The PDK used here is IHP SG13G2 with a modified .lib file: the timing, capacitance and power values were changed, while the .lef, .gds and wire RC files are unchanged. All results below are for the modified .lib, and differ from what the original PDK gives.

### src/rtl/genius_pkg.sv
// ---------------------------------------------------------------------------
// genius_pkg
// Shared definitions for the Genius round sequencer slice.
//   - Round FSM state encodings (IDLE=0 .. FAIL=6, 7 is illegal)
//   - Widths of the button vector, sequence numbers, lookup index, counters
//   - btnIndex(): encodes a one-hot button vector to the number it selects
// ---------------------------------------------------------------------------
package genius_pkg;

  localparam int NUM_BTN = 3;
  localparam int NUM_W   = 2;
  localparam int IDX_W   = 4;
  localparam int CNT_W   = 16;

  typedef enum logic [2:0] {
    ST_IDLE     = 3'd0,
    ST_SHOW_ON  = 3'd1,
    ST_SHOW_GAP = 3'd2,
    ST_WAIT_REL = 3'd3,
    ST_INPUT    = 3'd4,
    ST_DONE     = 3'd5,
    ST_FAIL     = 3'd6
  } state_t;

  // Encodes a button vector to the index of its highest set bit. Only
  // meaningful when the vector is one-hot; callers qualify it themselves.
  function automatic logic [NUM_W-1:0] btnIndex(input logic [NUM_BTN-1:0] btn);
    logic [NUM_W-1:0] idx;
    idx = '0;
    for (int i = 0; i < NUM_BTN; i++) begin
      if (btn[i]) idx = NUM_W'(i);
    end
    return idx;
  endfunction

endpackage

### src/rtl/genius_round_sequencer_if.sv
// ---------------------------------------------------------------------------
// genius_round_sequencer_if
// Bundle between the top-level game FSM (master) and the round sequencer
// (slave).
//   master drives : start, level, btn, seq_num (registered lookup output)
//   slave drives  : seq_idx, display_en, input_en, press_valid, press_ok,
//                   round_done, fail, timed_out, state_dbg
// ---------------------------------------------------------------------------
interface genius_round_sequencer_if;
  import genius_pkg::*;

  logic               start;
  logic [IDX_W-1:0]   level;
  logic [NUM_BTN-1:0] btn;
  logic [NUM_W-1:0]   seq_num;

  logic [IDX_W-1:0]   seq_idx;
  logic               display_en;
  logic               input_en;
  logic               press_valid;
  logic               press_ok;
  logic               round_done;
  logic               fail;
  logic               timed_out;
  logic [2:0]         state_dbg;

  modport master (
    output start, level, btn, seq_num,
    input  seq_idx, display_en, input_en, press_valid, press_ok,
           round_done, fail, timed_out, state_dbg
  );

  modport slave (
    input  start, level, btn, seq_num,
    output seq_idx, display_en, input_en, press_valid, press_ok,
           round_done, fail, timed_out, state_dbg
  );

endinterface

### src/rtl/genius_btn_arbiter.sv
// ---------------------------------------------------------------------------
// genius_btn_arbiter
// Combinational evaluation of the player buttons against the expected number.
//   i_btn     : synchronized buttons, btn[i] selects number i
//   i_seqNum  : number expected for the current item
//   o_press   : any button is down
//   o_correct : exactly one button is down and it selects i_seqNum
// ---------------------------------------------------------------------------
module genius_btn_arbiter
  import genius_pkg::*;
(
  input  logic [NUM_BTN-1:0] i_btn,
  input  logic [NUM_W-1:0]   i_seqNum,
  output logic               o_press,
  output logic               o_correct
);

  logic w_oneHot;

  // Clearing the lowest set bit leaves zero only for a single-button press,
  // so chords are rejected as wrong rather than resolved by priority.
  assign w_oneHot  = (i_btn != '0) && ((i_btn & (i_btn - 1'b1)) == '0);
  assign o_press   = (i_btn != '0);
  assign o_correct = w_oneHot && (btnIndex(i_btn) == i_seqNum);

endmodule

### src/rtl/genius_round_sequencer.sv
// ---------------------------------------------------------------------------
// genius_round_sequencer
// Timing and control FSM for one Genius round: plays back items 0..level
// with programmable on/gap times, then collects one button press per item
// with a per-press timeout, and reports done/fail to the game FSM.
//   clock : system clock, rising edge
//   reset : asynchronous, active-high, clears all state
//   bus   : slave side of genius_round_sequencer_if (see that file)
// All outputs are registered.
// ---------------------------------------------------------------------------
module genius_round_sequencer
  import genius_pkg::*;
#(
  parameter int unsigned SHOW_TICKS    = 50,
  parameter int unsigned GAP_TICKS     = 10,
  parameter int unsigned TIMEOUT_TICKS = 500
) (
  input logic                      clock,
  input logic                      reset,
  genius_round_sequencer_if.slave  bus
);

  localparam logic [CNT_W-1:0] SHOW_LAST    = CNT_W'(SHOW_TICKS - 1);
  localparam logic [CNT_W-1:0] GAP_LAST     = CNT_W'(GAP_TICKS - 1);
  localparam logic [CNT_W-1:0] TIMEOUT_LAST = CNT_W'(TIMEOUT_TICKS - 1);

  state_t           r_state;
  logic             r_startQ;
  logic [IDX_W-1:0] r_levelQ;
  logic [IDX_W-1:0] r_seqIdx;
  logic [CNT_W-1:0] r_tick;
  logic [CNT_W-1:0] r_timeout;
  logic             r_displayEn;
  logic             r_inputEn;
  logic             r_pressValid;
  logic             r_pressOk;
  logic             r_roundDone;
  logic             r_fail;
  logic             r_timedOut;

  logic w_startEdge;
  logic w_press;
  logic w_correct;

  assign w_startEdge = bus.start & ~r_startQ;

  genius_btn_arbiter u_arbiter (
    .i_btn     (bus.btn),
    .i_seqNum  (bus.seq_num),
    .o_press   (w_press),
    .o_correct (w_correct)
  );

  // Round FSM. Strobes and the display/input enables default to 0 every
  // cycle and are set only on the transitions that lead into a cycle where
  // they must be high, so each output is already aligned with r_state.
  // display_en stays low on tick 0 of every show window because seq_num
  // for a freshly changed seq_idx is not valid until one cycle later.
  always_ff @(posedge clock or posedge reset) begin
    if (reset) begin
      r_state      <= ST_IDLE;
      r_startQ     <= 1'b0;
      r_levelQ     <= '0;
      r_seqIdx     <= '0;
      r_tick       <= '0;
      r_timeout    <= '0;
      r_displayEn  <= 1'b0;
      r_inputEn    <= 1'b0;
      r_pressValid <= 1'b0;
      r_pressOk    <= 1'b0;
      r_roundDone  <= 1'b0;
      r_fail       <= 1'b0;
      r_timedOut   <= 1'b0;
    end else begin
      r_startQ     <= bus.start;
      r_displayEn  <= 1'b0;
      r_inputEn    <= 1'b0;
      r_pressValid <= 1'b0;
      r_pressOk    <= 1'b0;
      r_roundDone  <= 1'b0;
      r_fail       <= 1'b0;

      case (r_state)
        ST_IDLE: begin
          if (w_startEdge) begin
            r_levelQ   <= bus.level;
            r_seqIdx   <= '0;
            r_tick     <= '0;
            r_timedOut <= 1'b0;
            r_state    <= ST_SHOW_ON;
          end
        end

        ST_SHOW_ON: begin
          if (r_tick == SHOW_LAST) begin
            r_tick  <= '0;
            r_state <= ST_SHOW_GAP;
          end else begin
            r_tick      <= r_tick + 1'b1;
            r_displayEn <= 1'b1;
          end
        end

        ST_SHOW_GAP: begin
          if (r_tick == GAP_LAST) begin
            r_tick <= '0;
            if (r_seqIdx == r_levelQ) begin
              r_seqIdx <= '0;
              r_state  <= ST_WAIT_REL;
            end else begin
              r_seqIdx <= r_seqIdx + 1'b1;
              r_state  <= ST_SHOW_ON;
            end
          end else begin
            r_tick <= r_tick + 1'b1;
          end
        end

        // Also the cycle in which seq_num catches up with a new seq_idx.
        ST_WAIT_REL: begin
          if (bus.btn == '0) begin
            r_timeout <= '0;
            r_inputEn <= 1'b1;
            r_state   <= ST_INPUT;
          end
        end

        // A press is checked before the timeout so a press landing on the
        // final allowed cycle still counts.
        ST_INPUT: begin
          if (w_press) begin
            r_pressValid <= 1'b1;
            r_pressOk    <= w_correct;
            if (w_correct && (r_seqIdx == r_levelQ)) begin
              r_roundDone <= 1'b1;
              r_state     <= ST_DONE;
            end else if (w_correct) begin
              r_seqIdx <= r_seqIdx + 1'b1;
              r_state  <= ST_WAIT_REL;
            end else begin
              r_fail  <= 1'b1;
              r_state <= ST_FAIL;
            end
          end else if (r_timeout == TIMEOUT_LAST) begin
            r_timedOut <= 1'b1;
            r_fail     <= 1'b1;
            r_state    <= ST_FAIL;
          end else begin
            r_timeout <= r_timeout + 1'b1;
            r_inputEn <= 1'b1;
          end
        end

        ST_DONE: r_state <= ST_IDLE;
        ST_FAIL: r_state <= ST_IDLE;
        default: r_state <= ST_IDLE;
      endcase
    end
  end

  assign bus.seq_idx     = r_seqIdx;
  assign bus.display_en  = r_displayEn;
  assign bus.input_en    = r_inputEn;
  assign bus.press_valid = r_pressValid;
  assign bus.press_ok    = r_pressOk;
  assign bus.round_done  = r_roundDone;
  assign bus.fail        = r_fail;
  assign bus.timed_out   = r_timedOut;
  assign bus.state_dbg   = r_state;

endmodule

### src/flat_wrapper.sv
// flat-port wrapper written by rule: the top's interface ports become plain ports
module genius_round_sequencer_flat import genius_pkg::*;
#(
  parameter int unsigned SHOW_TICKS    = 50,
  parameter int unsigned GAP_TICKS     = 10,
  parameter int unsigned TIMEOUT_TICKS = 500
)
  (clock, reset, bus_start, bus_level, bus_btn, bus_seq_num, bus_seq_idx, bus_display_en, bus_input_en, bus_press_valid, bus_press_ok, bus_round_done, bus_fail, bus_timed_out, bus_state_dbg);
  genius_round_sequencer_if bus_i ();
  input logic clock;
  input logic reset;
  input wire logic [$bits(bus_i.start)-1:0] bus_start;
  input wire logic [$bits(bus_i.level)-1:0] bus_level;
  input wire logic [$bits(bus_i.btn)-1:0] bus_btn;
  input wire logic [$bits(bus_i.seq_num)-1:0] bus_seq_num;
  output wire logic [$bits(bus_i.seq_idx)-1:0] bus_seq_idx;
  output wire logic [$bits(bus_i.display_en)-1:0] bus_display_en;
  output wire logic [$bits(bus_i.input_en)-1:0] bus_input_en;
  output wire logic [$bits(bus_i.press_valid)-1:0] bus_press_valid;
  output wire logic [$bits(bus_i.press_ok)-1:0] bus_press_ok;
  output wire logic [$bits(bus_i.round_done)-1:0] bus_round_done;
  output wire logic [$bits(bus_i.fail)-1:0] bus_fail;
  output wire logic [$bits(bus_i.timed_out)-1:0] bus_timed_out;
  output wire logic [$bits(bus_i.state_dbg)-1:0] bus_state_dbg;
  assign bus_i.start = bus_start;
  assign bus_i.level = bus_level;
  assign bus_i.btn = bus_btn;
  assign bus_i.seq_num = bus_seq_num;
  assign bus_seq_idx = bus_i.seq_idx;
  assign bus_display_en = bus_i.display_en;
  assign bus_input_en = bus_i.input_en;
  assign bus_press_valid = bus_i.press_valid;
  assign bus_press_ok = bus_i.press_ok;
  assign bus_round_done = bus_i.round_done;
  assign bus_fail = bus_i.fail;
  assign bus_timed_out = bus_i.timed_out;
  assign bus_state_dbg = bus_i.state_dbg;
  genius_round_sequencer #(.SHOW_TICKS(SHOW_TICKS), .GAP_TICKS(GAP_TICKS), .TIMEOUT_TICKS(TIMEOUT_TICKS)) u_core (.clock(clock), .reset(reset), .bus(bus_i));
endmodule
### config.mk
export PLATFORM = ihp-sg13g2
export DESIGN_NAME = genius_round_sequencer_flat
export DESIGN_NICKNAME = d
export VERILOG_FILES = /design/src/rtl/genius_pkg.sv /design/src/rtl/genius_round_sequencer_if.sv /design/src/rtl/genius_btn_arbiter.sv /design/src/rtl/genius_round_sequencer.sv /design/src/flat_wrapper.sv
export SDC_FILE = /design/constraint.sdc
export NUM_CORES = 1
export LEC_CHECK = 0
export BUFFER_PORTS_ARGS = -buffer_cell sg13g2_buf_2
export CAP_MARGIN = 20
export CORE_ASPECT_RATIO = 0.7
export CORE_UTILIZATION = 56
export CTS_CLUSTER_DIAMETER = 30
export CTS_CLUSTER_SIZE = 4
export DETAILED_ROUTE_END_ITERATION = 8
export GPL_ROUTABILITY_DRIVEN = 0
export LIB_FILES = /design/modified/sg13g2_stdcell_typ_1p20V_25C.lib
export PLACE_DENSITY = 0.79
export REMOVE_ABC_BUFFERS = 1
export SLEW_MARGIN = 10
export SYNTH_ARGS = -nofsm -noshare
export SYNTH_HDL_FRONTEND = slang
export SYNTH_SLANG_ARGS = --single-unit
### constraint.sdc
create_clock -name clock -period 5.9 [get_ports clock]
set_clock_uncertainty 0.05 [all_clocks]
set_input_delay 0.59 -clock clock [delete_from_list [all_inputs] [get_ports clock]]
set_output_delay 0.59 -clock clock [all_outputs]
set_load 0.01 [all_outputs]
### ihp-sg13g2_excerpts/config.mk
# Some lines of ihp-sg13g2/config.mk
# The design's config.mk overrides what is set with ?=.
export DONT_USE_CELLS += \
sg13g2_lgcp_1 \
sg13g2_sighold \
sg13g2_slgcp_1 \
sg13g2_dfrbp_2
export MIN_ROUTING_LAYER    ?= Metal2
export MAX_ROUTING_LAYER    ?= Metal5
### ihp-sg13g2_excerpts/tech.lef
# Some lines of ihp-sg13g2/lef/sg13g2_tech.lef
LAYER Metal2
  TYPE ROUTING ;
  DIRECTION VERTICAL ;
  PITCH 0.48 ;
  WIDTH 0.20 ;
END Metal2
LAYER Metal3
  TYPE ROUTING ;
  DIRECTION HORIZONTAL ;
  PITCH 0.42 ;
  WIDTH 0.20 ;
END Metal3
LAYER Metal4
  TYPE ROUTING ;
  DIRECTION VERTICAL ;
  PITCH 0.48 ;
  WIDTH 0.20 ;
END Metal4
LAYER Metal5
  TYPE ROUTING ;
  DIRECTION HORIZONTAL ;
  PITCH 0.42 ;
  WIDTH 0.20 ;
END Metal5
# Some lines of ihp-sg13g2/lef/sg13g2_stdcell.lef
SITE CoreSite
  CLASS CORE ;
  SIZE 0.48 BY 3.78 ;
END CoreSite
### ihp-sg13g2_excerpts/setRC.tcl
# Some lines of ihp-sg13g2/setRC.tcl
# kohm/um and pF/um, for estimates until the routed wires are extracted.
set_layer_rc -layer Metal2 -resistance 2.53519E-03 -capacitance 1.69121E-04
set_layer_rc -layer Metal3 -resistance 1.54329E-03 -capacitance 1.82832E-04
set_layer_rc -layer Metal4 -resistance 6.31424E-04 -capacitance 1.66454E-04
set_layer_rc -layer Metal5 -resistance 6.84051E-04 -capacitance 8.57431E-05
set_wire_rc -signal -resistance 2.07259E-03 -capacitance 1.73072E-04
set_wire_rc -clock -resistance 2.48603E-03 -capacitance 1.44812E-04
### ihp-sg13g2_excerpts/modified/cells.lib
/* modified .lib (not the original values) */
/* Excerpt of the modified library that the flow read. It holds, for a selection of cell families,
   the type with the most total area after synthesis of the first run. Some cells of the worst setup
   path after layout of the first run are included. Some of that path's arcs have their delay table,
   with only the index points near the path's slews and loads. Of an arc's conditions, only those
   that set its delay on the path are kept. The other tables are samples, cut to their first index
   points. Other cells, attributes and tables are omitted. */
/* /design/modified/sg13g2_stdcell_typ_1p20V_25C.lib (modified) */
library (sg13g2_stdcell_typ_1p20V_25C) {
  delay_model : table_lookup;
  capacitive_load_unit (1,pf);
  leakage_power_unit : "1pW";
  time_unit : "1ns";
  voltage_unit : "1V";
  nom_voltage : 1.2;
  power_lut_template (POWER_7x7ds1) {
    variable_1 : input_transition_time;
    variable_2 : total_output_net_capacitance;
  }
  lu_table_template (TIMING_DELAY_7x7ds1) {
    variable_1 : input_net_transition;
    variable_2 : total_output_net_capacitance;
  }
  power_lut_template (passive_POWER_7x1ds1) {
    variable_1 : input_transition_time;
  }
  cell (sg13g2_a21o_1) {
    area : 12.7008;
    pin (X) {
      direction : "output";
      function : "((A1*A2)+B1)";
      timing () {
        related_pin : "A2";
        timing_sense : positive_unate;
        timing_type : combinational;
        when : "!B1";
        cell_fall (TIMING_DELAY_7x7ds1) {
          index_1 ("0.0186, 0.0966, 0.174, 0.3294");
          index_2 ("0.001, 0.0234");
          values ( \
            "0.105581, 0.173285", \
            "0.138394, 0.206789", \
            "0.161231, 0.23107", \
            "0.195311, 0.268349" \
          );
        }
      }
    }
    pin (A1) {
      direction : "input";
      capacitance : 0.00250017;
    }
    pin (A2) {
      direction : "input";
      capacitance : 0.00258275;
    }
    pin (B1) {
      direction : "input";
      capacitance : 0.0024211;
    }
  }
  cell (sg13g2_a21oi_1) {
    area : 9.072;
    cell_leakage_power : 65.2519;
    pin (Y) {
      direction : "output";
      function : "!((A1*A2)+B1)";
    }
    pin (A1) {
      direction : "input";
      capacitance : 0.00277281;
    }
    pin (A2) {
      direction : "input";
      capacitance : 0.00280553;
    }
    pin (B1) {
      direction : "input";
      capacitance : 0.00264803;
    }
  }
  cell (sg13g2_and2_1) {
    area : 9.072;
    cell_leakage_power : 94.9509;
    pin (X) {
      direction : "output";
      function : "(A*B)";
      timing () {
        related_pin : "B";
        timing_sense : positive_unate;
        timing_type : combinational;
        cell_rise (TIMING_DELAY_7x7ds1) {
          index_1 ("0.174, 0.3294, 0.6408");
          index_2 ("0.001, 0.0234");
          values ( \
            "0.187976, 0.296346", \
            "0.234494, 0.346726", \
            "0.298189, 0.422259" \
          );
        }
      }
    }
    pin (A) {
      direction : "input";
      capacitance : 0.00193235;
    }
    pin (B) {
      direction : "input";
      capacitance : 0.00192745;
    }
  }
  cell (sg13g2_buf_1) {
    area : 7.2576;
    cell_leakage_power : 44.1268;
    pin (X) {
      direction : "output";
      function : "A";
      timing () {
        related_pin : "A";
        timing_sense : positive_unate;
        timing_type : combinational;
        cell_rise (TIMING_DELAY_7x7ds1) {
          index_1 ("0.0186, 0.0966, 0.174");
          index_2 ("0.001, 0.0234, 0.039");
          values ( \
            "0.0462218, 0.107243, 0.147769", \
            "0.0771661, 0.138782, 0.179374", \
            "0.0965228, 0.158824, 0.199339" \
          );
        }
      }
    }
    pin (A) {
      direction : "input";
      capacitance : 0.00242183;
    }
  }
  cell (sg13g2_dfrbpq_1) {
    area : 48.9888;
    cell_leakage_power : 393.097;
    pin (Q) {
      direction : "output";
      function : "IQ";
      timing () {
        related_pin : "CLK";
        timing_sense : non_unate;
        timing_type : rising_edge;
        cell_rise (TIMING_DELAY_7x7ds1) {
          index_1 ("0.0186, 0.0966");
          index_2 ("0.001, 0.0234, 0.039");
          values ( \
            "0.251662, 0.356705, 0.426444", \
            "0.312152, 0.41812, 0.488046" \
          );
        }
      }
    }
    pin (CLK) {
      direction : "input";
      capacitance : 0.00238192;
      internal_power () {
        rise_power (passive_POWER_7x1ds1) {
          index_1 ("0.0186, 0.0966, 0.174");
          values ( \
            "0.0100526, 0.00970106, 0.00972508" \
          );
        }
      }
    }
    pin (D) {
      direction : "input";
      capacitance : 0.00122087;
    }
    pin (RESET_B) {
      direction : "input";
      capacitance : 0.00437453;
    }
    ff (IQ,IQN) {
      clear : "RESET_B'";
      clocked_on : "CLK";
      next_state : "D";
    }
  }
  cell (sg13g2_inv_1) {
    area : 5.4432;
    cell_leakage_power : 35.2818;
    pin (Y) {
      direction : "output";
      function : "!(A)";
      timing () {
        related_pin : "A";
        timing_sense : negative_unate;
        timing_type : combinational;
        cell_rise (TIMING_DELAY_7x7ds1) {
          index_1 ("0.0186, 0.0966");
          index_2 ("0.001, 0.0234");
          values ( \
            "0.0207703, 0.0857459", \
            "0.0402317, 0.128653" \
          );
        }
      }
    }
    pin (A) {
      direction : "input";
      capacitance : 0.00295347;
    }
  }
  cell (sg13g2_mux2_1) {
    area : 18.144;
    cell_leakage_power : 150.267;
    pin (X) {
      direction : "output";
      function : "(!S*A0)+(S*A1)";
      timing () {
        related_pin : "A0";
        timing_sense : positive_unate;
        timing_type : combinational;
        cell_rise (TIMING_DELAY_7x7ds1) {
          index_1 ("0.0186, 0.0966");
          index_2 ("0.001, 0.0234, 0.039");
          values ( \
            "0.080873, 0.153164, 0.198604", \
            "0.117227, 0.189858, 0.235397" \
          );
        }
      }
    }
    pin (A0) {
      direction : "input";
      capacitance : 0.00314202;
    }
    pin (A1) {
      direction : "input";
      capacitance : 0.00325961;
    }
    pin (S) {
      direction : "input";
      capacitance : 0.00570685;
    }
  }
  cell (sg13g2_nand2_1) {
    area : 7.2576;
    cell_leakage_power : 66.6214;
    pin (Y) {
      direction : "output";
      function : "!(A*B)";
    }
    pin (A) {
      direction : "input";
      capacitance : 0.00265506;
    }
    pin (B) {
      direction : "input";
      capacitance : 0.00273987;
    }
  }
  cell (sg13g2_nand4_1) {
    area : 10.8864;
    pin (Y) {
      direction : "output";
      function : "!(A*B*C*D)";
      timing () {
        related_pin : "D";
        timing_sense : negative_unate;
        timing_type : combinational;
        cell_fall (TIMING_DELAY_7x7ds1) {
          index_1 ("0.0186, 0.0966, 0.174, 0.3294, 0.6408");
          index_2 ("0.001, 0.0234, 0.039");
          values ( \
            "0.11365, 0.357419, 0.525311", \
            "0.149048, 0.397279, 0.565666", \
            "0.173305, 0.429407, 0.598531", \
            "0.208911, 0.485001, 0.658377", \
            "0.257059, 0.578656, 0.763913" \
          );
        }
      }
    }
    pin (A) {
      direction : "input";
      capacitance : 0.00264135;
    }
    pin (B) {
      direction : "input";
      capacitance : 0.00276951;
    }
    pin (C) {
      direction : "input";
      capacitance : 0.00278674;
    }
    pin (D) {
      direction : "input";
      capacitance : 0.00275939;
    }
  }
  cell (sg13g2_nor2_1) {
    area : 7.2576;
    cell_leakage_power : 63.8511;
    pin (Y) {
      direction : "output";
      function : "!(A+B)";
      internal_power () {
        related_pin : "B";
        rise_power (POWER_7x7ds1) {
          index_1 ("0.0186, 0.0966, 0.174");
          index_2 ("0.001, 0.0234");
          values ( \
            "0.00221144, 0.00262507", \
            "0.00212886, 0.0023743", \
            "0.00228141, 0.00235241" \
          );
        }
      }
    }
    pin (A) {
      direction : "input";
      capacitance : 0.00343597;
    }
    pin (B) {
      direction : "input";
      capacitance : 0.00329854;
    }
  }
  cell (sg13g2_nor4_2) {
    area : 21.7728;
    pin (Y) {
      direction : "output";
      function : "!(A+B+C+D)";
      timing () {
        related_pin : "C";
        timing_sense : negative_unate;
        timing_type : combinational;
        cell_rise (TIMING_DELAY_7x7ds1) {
          index_1 ("0.174, 0.3294, 0.6408, 1.263");
          index_2 ("0.001, 0.0468");
          values ( \
            "0.129769, 0.412748", \
            "0.152368, 0.46147", \
            "0.182298, 0.549662", \
            "0.228139, 0.686678" \
          );
        }
      }
    }
    pin (A) {
      direction : "input";
      capacitance : 0.00650753;
    }
    pin (B) {
      direction : "input";
      capacitance : 0.00646039;
    }
    pin (C) {
      direction : "input";
      capacitance : 0.00640943;
    }
    pin (D) {
      direction : "input";
      capacitance : 0.00625339;
    }
  }
  cell (sg13g2_o21ai_1) {
    area : 9.072;
    cell_leakage_power : 50.656;
    pin (Y) {
      direction : "output";
      function : "!((A1+A2)*B1)";
      timing () {
        related_pin : "A1";
        timing_sense : negative_unate;
        timing_type : combinational;
        cell_rise (TIMING_DELAY_7x7ds1) {
          index_1 ("0.0186, 0.0966, 0.174");
          index_2 ("0.001, 0.0234, 0.039");
          values ( \
            "0.0661731, 0.221391, 0.327674", \
            "0.0943948, 0.253472, 0.360035", \
            "0.112745, 0.280927, 0.387881" \
          );
        }
      }
      internal_power () {
        related_pin : "B1";
        rise_power (POWER_7x7ds1) {
          index_1 ("0.0186, 0.0966");
          index_2 ("0.001, 0.0234, 0.039");
          values ( \
            "0.00136365, 0.00177718, 0.00177104", \
            "0.00124016, 0.00158713, 0.0016185" \
          );
        }
      }
    }
    pin (A1) {
      direction : "input";
      capacitance : 0.00269724;
    }
    pin (A2) {
      direction : "input";
      capacitance : 0.00267248;
    }
    pin (B1) {
      direction : "input";
      capacitance : 0.0025677;
    }
  }
  cell (sg13g2_or2_1) {
    area : 9.072;
    cell_leakage_power : 49.4048;
    pin (X) {
      direction : "output";
      function : "(A+B)";
      timing () {
        related_pin : "A";
        timing_sense : positive_unate;
        timing_type : combinational;
        cell_rise (TIMING_DELAY_7x7ds1) {
          index_1 ("0.0186, 0.0966, 0.174");
          index_2 ("0.001, 0.0234");
          values ( \
            "0.055803, 0.121118", \
            "0.0925951, 0.158428", \
            "0.116322, 0.183015" \
          );
        }
      }
    }
    pin (A) {
      direction : "input";
      capacitance : 0.00244406;
    }
    pin (B) {
      direction : "input";
      capacitance : 0.00227415;
    }
  }
  cell (sg13g2_xnor2_1) {
    area : 14.5152;
    cell_leakage_power : 95.4358;
    pin (Y) {
      direction : "output";
      function : "!(A^B)";
      timing () {
        related_pin : "A";
        timing_sense : non_unate;
        timing_type : combinational;
        cell_rise (TIMING_DELAY_7x7ds1) {
          index_1 ("0.0186, 0.0966");
          index_2 ("0.001, 0.0234");
          values ( \
            "0.0810502, 0.277758", \
            "0.122087, 0.325689" \
          );
        }
      }
    }
    pin (A) {
      direction : "input";
      capacitance : 0.00505961;
    }
    pin (B) {
      direction : "input";
      capacitance : 0.00457948;
    }
  }
}
The following results are with the modified .lib, not the original.
# Cells and area after synthesis of the first run, for the excerpt's cell types
synth_cell_usage:
  columns: ["lib_cell", "n", "area_um2"]
  rows:
  - ["dfrbpq_1", 51, 2498.4]
  - ["nor2_1", 44, 319.3]
  - ["o21ai_1", 30, 272.2]
  - ["nand2_1", 28, 203.2]
  - ["xnor2_1", 14, 203.2]
  - ["a21oi_1", 16, 145.2]
  - ["nand4_1", 13, 141.5]
  - ["mux2_1", 7, 127.0]
  - ["a21o_1", 9, 114.3]
  - ["inv_1", 17, 92.5]
  - ["buf_1", 12, 87.1]
  - ["or2_1", 7, 63.5]
  - ["and2_1", 4, 36.3]
  - ["nor4_2", 1, 21.8]
  - ["types not in the excerpt (13)", 80, 830.8]
  - ["total", 333, 5156.3]

# Slew, load and delay along the final worst setup path of the first run
# Loads are pin plus wire capacitance. Wire resistance can move a delay away from a plain table lookup.
layout_launch:
  path_kind: "register -> register"
  launch_clk_at_ns: 0.2112
layout_path_arcs:
  columns: ["lib_cell", "arc", "edges", "input_wire_delay_ns", "input_transition_ns", "fanout", "load_cap_pF", "cell_delay_ns"]
  rows:
  - ["dfrbpq_1", "CLK -> Q", "rise -> rise", 0.0000, 0.0398, 8, 0.0326, 0.4143]
  - ["nand4_1", "D -> Y", "rise -> fall", 0.0004, 0.2214, 5, 0.0246, 0.4590]
  - ["nor4_2", "C -> Y", "fall -> rise", 0.0003, 0.4116, 4, 0.0163, 0.2684]
  - ["and2_1", "B -> X", "rise -> rise", 0.0002, 0.2257, 5, 0.0200, 0.2962]
  - ["nand4_1", "D -> Y", "rise -> fall", 0.0003, 0.1430, 2, 0.0083, 0.2460]
  - ["a21o_1", "A2 -> X", "fall -> fall", 0.0001, 0.2029, 1, 0.0032, 0.1744]
  - ["a21o_1", "A2 -> X", "fall -> fall", 0.0000, 0.0319, 1, 0.0020, 0.1141]
layout_path_end:
  t_arrival_ns: 2.1848
  required_ns: 5.8956
  path_slack_ns: 3.7108

The following results are with the modified .lib, not the original.
==> results.cfg, run 1 <==
[detailed_routing]
vias = 2442
drt_iter0_markers = 118
drc = 0
ant_nets = 0
wl_per_cell_um = 22.87
drt_wl_total_um = 8599
drt_pass1_iterations = 4
vias_per_cell = 6.495

[power_and_ir_drop]
seqPwrFrac_pct = 63.2
p_sw_w = 0.0002146
cellLeakagePower_nw = 115.1
internal_power_w = 0.0006239
ir_worst_vdd_v = 0.002548
swShare_pct = 25.59
p_per_area_nw_per_um2 = 150.3
power.total_w = 0.0008385
clkPwrFrac_pct = 15.4
power_frac_comb_pct = 21.4

[place]
pre_cts_slack_ns = 3.763
hpwl_um = 6490
placed_area_um2 = 5411
port_buffers = 25

[cells_and_area]
diodes = 0
mostFrequentLayoutCell = dfrbpq_1
nFillCells = 447
final_util_pct = 64.58
areaGrowthSynthToFinish_pct = 8.163
mostFrequentLayoutCells = dfrbpq_1 (51), nor2_1 (44), o21ai_1 (30)
postLayoutCellArea_um2 = 5577
nNetsFinal = 385
drive_gt1_share_pct = 9.574

[setup_path]
crit_fanout = 8
startpoint_type = register
critPathKind = register to register
path_cells = nand4_1 > nor4_2 > and2_1 > nand4_1 > a21o_1 > a21o_1
path_delay_family = simple AND/OR/NAND/NOR gates
critPathBufInv = 0
slowest_stage = nand4_1
critPathArrivalTime_ns = 2.18
cp.required_ns = 5.90
cp-end-kind = register
slowest_delay_ns = 0.46

[grt]
grtUsagemetal2_pct = 16.14
gr-total-overflow = 0
grt_usage_pct = 6.957
top_usage_layer = Metal2
use_metal4_pct = 0
grt_use_metal3_pct = 12.03
grt_max_degree = 9
grt_pass1_wl_um = 14140
grt_pass1_vias = 2483
antenna_found_initial = 0

[yosys]
ys_seq_elements = 51
synth_top_area_share_pct = 48.45
synth.distinct_cells = 27
synth_area_leaders = dfrbpq_1 (48%), nor2_1 (6.2%), o21ai_1 (5.3%)
synthFlopType = dfrbpq_1
yosysTopAreaCell = dfrbpq_1
synth.cell_area_um2 = 5157
synth_cells = 333
ys_warn_count = 1
ys_seq_area_share_pct = 48.45
avgSynthCellArea_um2 = 15.49

[timing]
rsz0062_at_grt = no
slew_viol_final = 0
final.min_clock_period_ns = 2.189
fin_setup_tns_ns = 0
slew_headroom_pct = 80.32
final-hold-violation-count = 0
setup_ws_ns = 3.711
finalCritPeriodShare_pct = 37.11
timing.fmax_mhz = 456.8
setup_viol = 0
worst_pin_slew_ns = 0.4936
drv_fanout = 0

[clock_tree]
hold_buffers = 0
clock_latency_ns = 0.22
numCtsBuffers = 9
cts_setup_buffers = 0
ctsResizeCount = 0
cts_num_sinks = 51
clk_pin_slew_worst_paths_ns = 0.05
cts_tree = done
clockBufferDepth = 2
cts_root_buf = buf_4
htree_levels = 3

[floorplanning]
die_h_um = 115.3
pin_count = 26
dieArea_um2 = 17260
fp-row-count = 20
fp.dieW_um = 149.7
taps = 0
fp.coreArea_um2 = 8637
start_util_pct = 59.71

[status]
status = finished clean

[hold_path]
hold_class = register to register

[job]
cap_violations = 0
## power by group through the flow
stage	Clock [W]	Sequential, W	Combinational [W]
finish	0.000129	0.000530	0.000179
global route	0.000144	0.000536	0.000201
CTS	0.000132	0.000529	0.000179
detailed placement	0	0.000535	0.000176
global placement	0	0.000532	0.000174
floorplan	0	0.000530	0.000120
## cell type report
cell class | count | area [um2] | share of cell area [%]
inverters | 17 | 92.53 | 1.659
multi-input cells | 252 | 2469 | 44.27
repair buffers | 42 | 350.2 | 6.278
clock buffers | 14 | 166.9 | 2.993
flip-flops and latches | 51 | 2498 | 44.80
## cells by family (layout without fill, tap and decap cells)
group	after synthesis	count (layout)	share of synthesized area, %
simple gates	164	164	28.15
compound gates	62	62	11.92
flops	51	51	48.45
buf+inv	30	73	3.660
xor+xnor	19	19	5.349
mux	7	7	2.463
## stage by stage
stage          hold slack, ns  std cells
2_1_floorplan          0.3713        320
3_3_place_gp           0.3950        362
3_5_place_dp           0.4116        362
4_1_cts                0.4194        376
5_1_grt                0.4042        376
6_report               0.4225        376
## synth_stat cells (2+ instances only)
master    number
and2_1         4
buf_1         12
xnor2_1       14
a21o_1         9
a221oi_1       2
o21ai_1       30
inv_1         17
xor2_1         5
nand2_1       28
and3_1         2
a21oi_1       16
dfrbpq_1      51
or4_1          2
nor2b_1        8
nor4_1        10
or2_1          7
nand2b_1      11
a22oi_1        5
nor2_1        44
nor3_1        14
or3_1          4
nand3_1       15
mux2_1         7
nand4_1       13
## state kept, by name, summed over array words and instances (netlist names)
name,cells
u_core.bus.timed_out,1
u_core.bus.display_en,1
u_core.r_levelQ,4
u_core.r_timeout,16
u_core.bus.press_ok,1
u_core.r_startQ,1
u_core.bus.press_valid,1
u_core.bus.state_dbg,3
u_core.bus.seq_idx,4
u_core.r_tick,16
u_core.bus.input_en,1
u_core.bus.round_done,1
u_core.bus.fail,1
## path summary, 6_finish.rpt
check / cells past startpoint / from / slack (ns) / to
setup reg to reg: 6 / u_core.r_tick[0] / 3.71 / u_core.r_tick[13]
hold reg to reg: 2 / u_core.bus.timed_out / 0.42 / u_core.bus.timed_out
hold / removal: 2 / u_core.bus.timed_out / 0.42 / u_core.bus.timed_out
max in group asynchronous: 5 / reset / 4.42 / u_core.r_levelQ[3]
min in group asynchronous: 2 / reset / 0.73 / u_core.r_tick[10]
setup / recovery: 6 / u_core.r_tick[0] / 3.71 / u_core.r_tick[13]
## routing by layer
metal	vias to the layer above	wire length, um
Metal4	2	103
Metal5	-	4
Metal2	1133	4450
Metal3	34	4041
Metal1	1273	-
## tightest hold or removal path, delay by kind of cell (launching register included)
kind | cells | cell delay [ns]
simple gates | 1 | 0.04
flops | 1 | 0.30
compound gates | 1 | 0.08
No activity file was read; power rests on OpenSTA's default activity.
==> run 2, diff against run 1 <==
Settings changed: CORE_UTILIZATION 56 to 54.
Clock period 5.9 ns to 1.9 ns, I/O delays scaled along.
The following results are with the modified .lib, not the original.
==> results.cfg, run 2 (synthesized netlist as in run 1, its figures left out) <==
[cells_and_area]
seqCellArea_um2 = 2498
top_regs = u_core.r_tick (16), u_core.r_timeout (16)
diodes = 0
mostFrequentLayoutCell = dfrbpq_1
drive_gt1_share_pct = 10.15
multi_input_area_um2 = 2478
areaGrowthSynthToFinish_pct = 12.39
nNetsFinal = 413
nFillCells = 486
mostFrequentLayoutCells = dfrbpq_1 (51), buf_1 (47), nor2_1 (44)

[place]
port_buffers = 25
hpwl_um = 6906

[clock_tree]
clk_pin_slew_worst_paths_ns = 0.04
clockBufferDepth = 2
hold_buffers = 0
numCtsBuffers = 9
cts_root_buf = buf_4
cts_tree = done
cts_num_sinks = 51
htree_levels = 3
clock_latency_ns = 0.22

[grt]
grt_max_degree = 9
antenna_found_initial = 0
gr-total-overflow = 0
grt_pass1_wl_um = 14760
grt_pass1_vias = 2583
grt_usage_pct = 7.078

[timing]
worst_pin_slew_ns = 0.2868
slew_viol_final = 0
fin_setup_tns_ns = 0
whs_ns = 0.02859
slew_headroom_pct = 88.56
timing.fmax_mhz = 562.4
setup_viol = 0
final-hold-violation-count = 0
finalCritPeriodShare_pct = 93.58
drv_fanout = 0
final.min_clock_period_ns = 1.778

[setup_path]
critPathArrivalTime_ns = 1.77
critPathKind = register to register
startpoint_type = register
crit_fanout = 5
cp-end-kind = register
cp.required_ns = 1.89

[detailed_routing]
drt_wl_total_um = 9009
wl_metal4_um = 253
drt_pass1_iterations = 4
metal3_length_um = 4326
wl_metal2_um = 4428
drc = 0
wl_per_cell_um = 22.30
vias = 2495
ant_nets = 0
drt_iter0_markers = 133
vias_per_cell = 6.176

[power_and_ir_drop]
ir_worst_vdd_v = 0.005462
cellLeakagePower_nw = 125.8
p_per_area_nw_per_um2 = 458.6

[status]
status = finished clean

[floorplanning]
dieArea_um2 = 17720
start_util_pct = 55.92
fp.dieW_um = 151.8
fp.coreArea_um2 = 9221
fp-row-count = 21
die_h_um = 116.8
taps = 0
pin_count = 26

[job]
cap_violations = 0

[hold_path]
hold_class = input pin to register
run 2: changes by cell type in the layout (fill, tap and decap cells not counted):
cell    change
nor3_2      +1
buf_2       +3
and2_1      -1
and2_2      +1
nor3_1      -1
buf_1      +25
run 2: layout make-up:
class / instances / area share (%)
Sequential cell: 51 / 43.11
Multi-Input combinational cell: 252 / 42.77
Timing Repair Buffer: 70 / 9.643
Clock buffer: 14 / 2.880
Inverter: 17 / 1.597
run 2: repair_timing:
action | 4_1_cts | 5_1_grt
resized for setup | 0 | 2
setup buffers | 0 | 5
setup endpoints to repair | 0 | 14
endpoints found under the hold margin | 0 | 0
run 2: metrics by stage:
step           util, %  setup slack [ns]  power (W)  instance area (um2)  std cells
2_1_floorplan        -          0.005355   0.002019                 5060        320
3_3_place_gp     60.53            0.1353   0.002237                 5581        385
3_5_place_dp     60.53           0.04750   0.002261                 5581        385
4_1_cts          62.34           0.02241   0.002661                 5748        399
5_1_grt          62.85         -0.007419   0.002809                 5795        404
6_report         62.85            0.1219   0.002657                 5795        404
run 2: path summary, 6_finish.rpt:
check / startpoint / end / slack [ns] / depth (start not counted)
hold reg to reg: u_core.bus.timed_out / u_core.bus.timed_out / 0.39 / 2
setup reg to reg: u_core.r_tick[1] / u_core.r_tick[13] / 0.12 / 7
hold / removal: bus_start / u_core.r_startQ / 0.03 / 1
max in group asynchronous: reset / u_core.bus.seq_idx[1] / 1.06 / 4
setup / recovery: u_core.r_tick[1] / u_core.r_tick[13] / 0.12 / 7
min in group asynchronous: reset / u_core.r_timeout[4] / 0.30 / 2
run 2: critical path, cell delays in order (launching register included):
cell	delay, ns
dfrbpq_1	0.31
nand4_1	0.16
buf_1	0.11
nor4_2	0.20
and2_2	0.29
nand4_1	0.21
a21o_1	0.17
a21o_1	0.12
run 2: metal layers:
metal / share of wire (%) / vias to the layer above / track usage [%]
Metal1: - / 1330 / -
Metal2: 49 / 1112 / 16.69
Metal3: 48 / 53 / 12.11
Metal4: 2.8 / 0 / 0.07786
Metal5: 0 / - / 0
run 2: power breakdown:
group,switching [W],internal (W),total [W]
sequential,0.0000891,0.00153,0.00162
clock,0.000220,0.000179,0.000399
combinational,0.000383,0.000257,0.000640
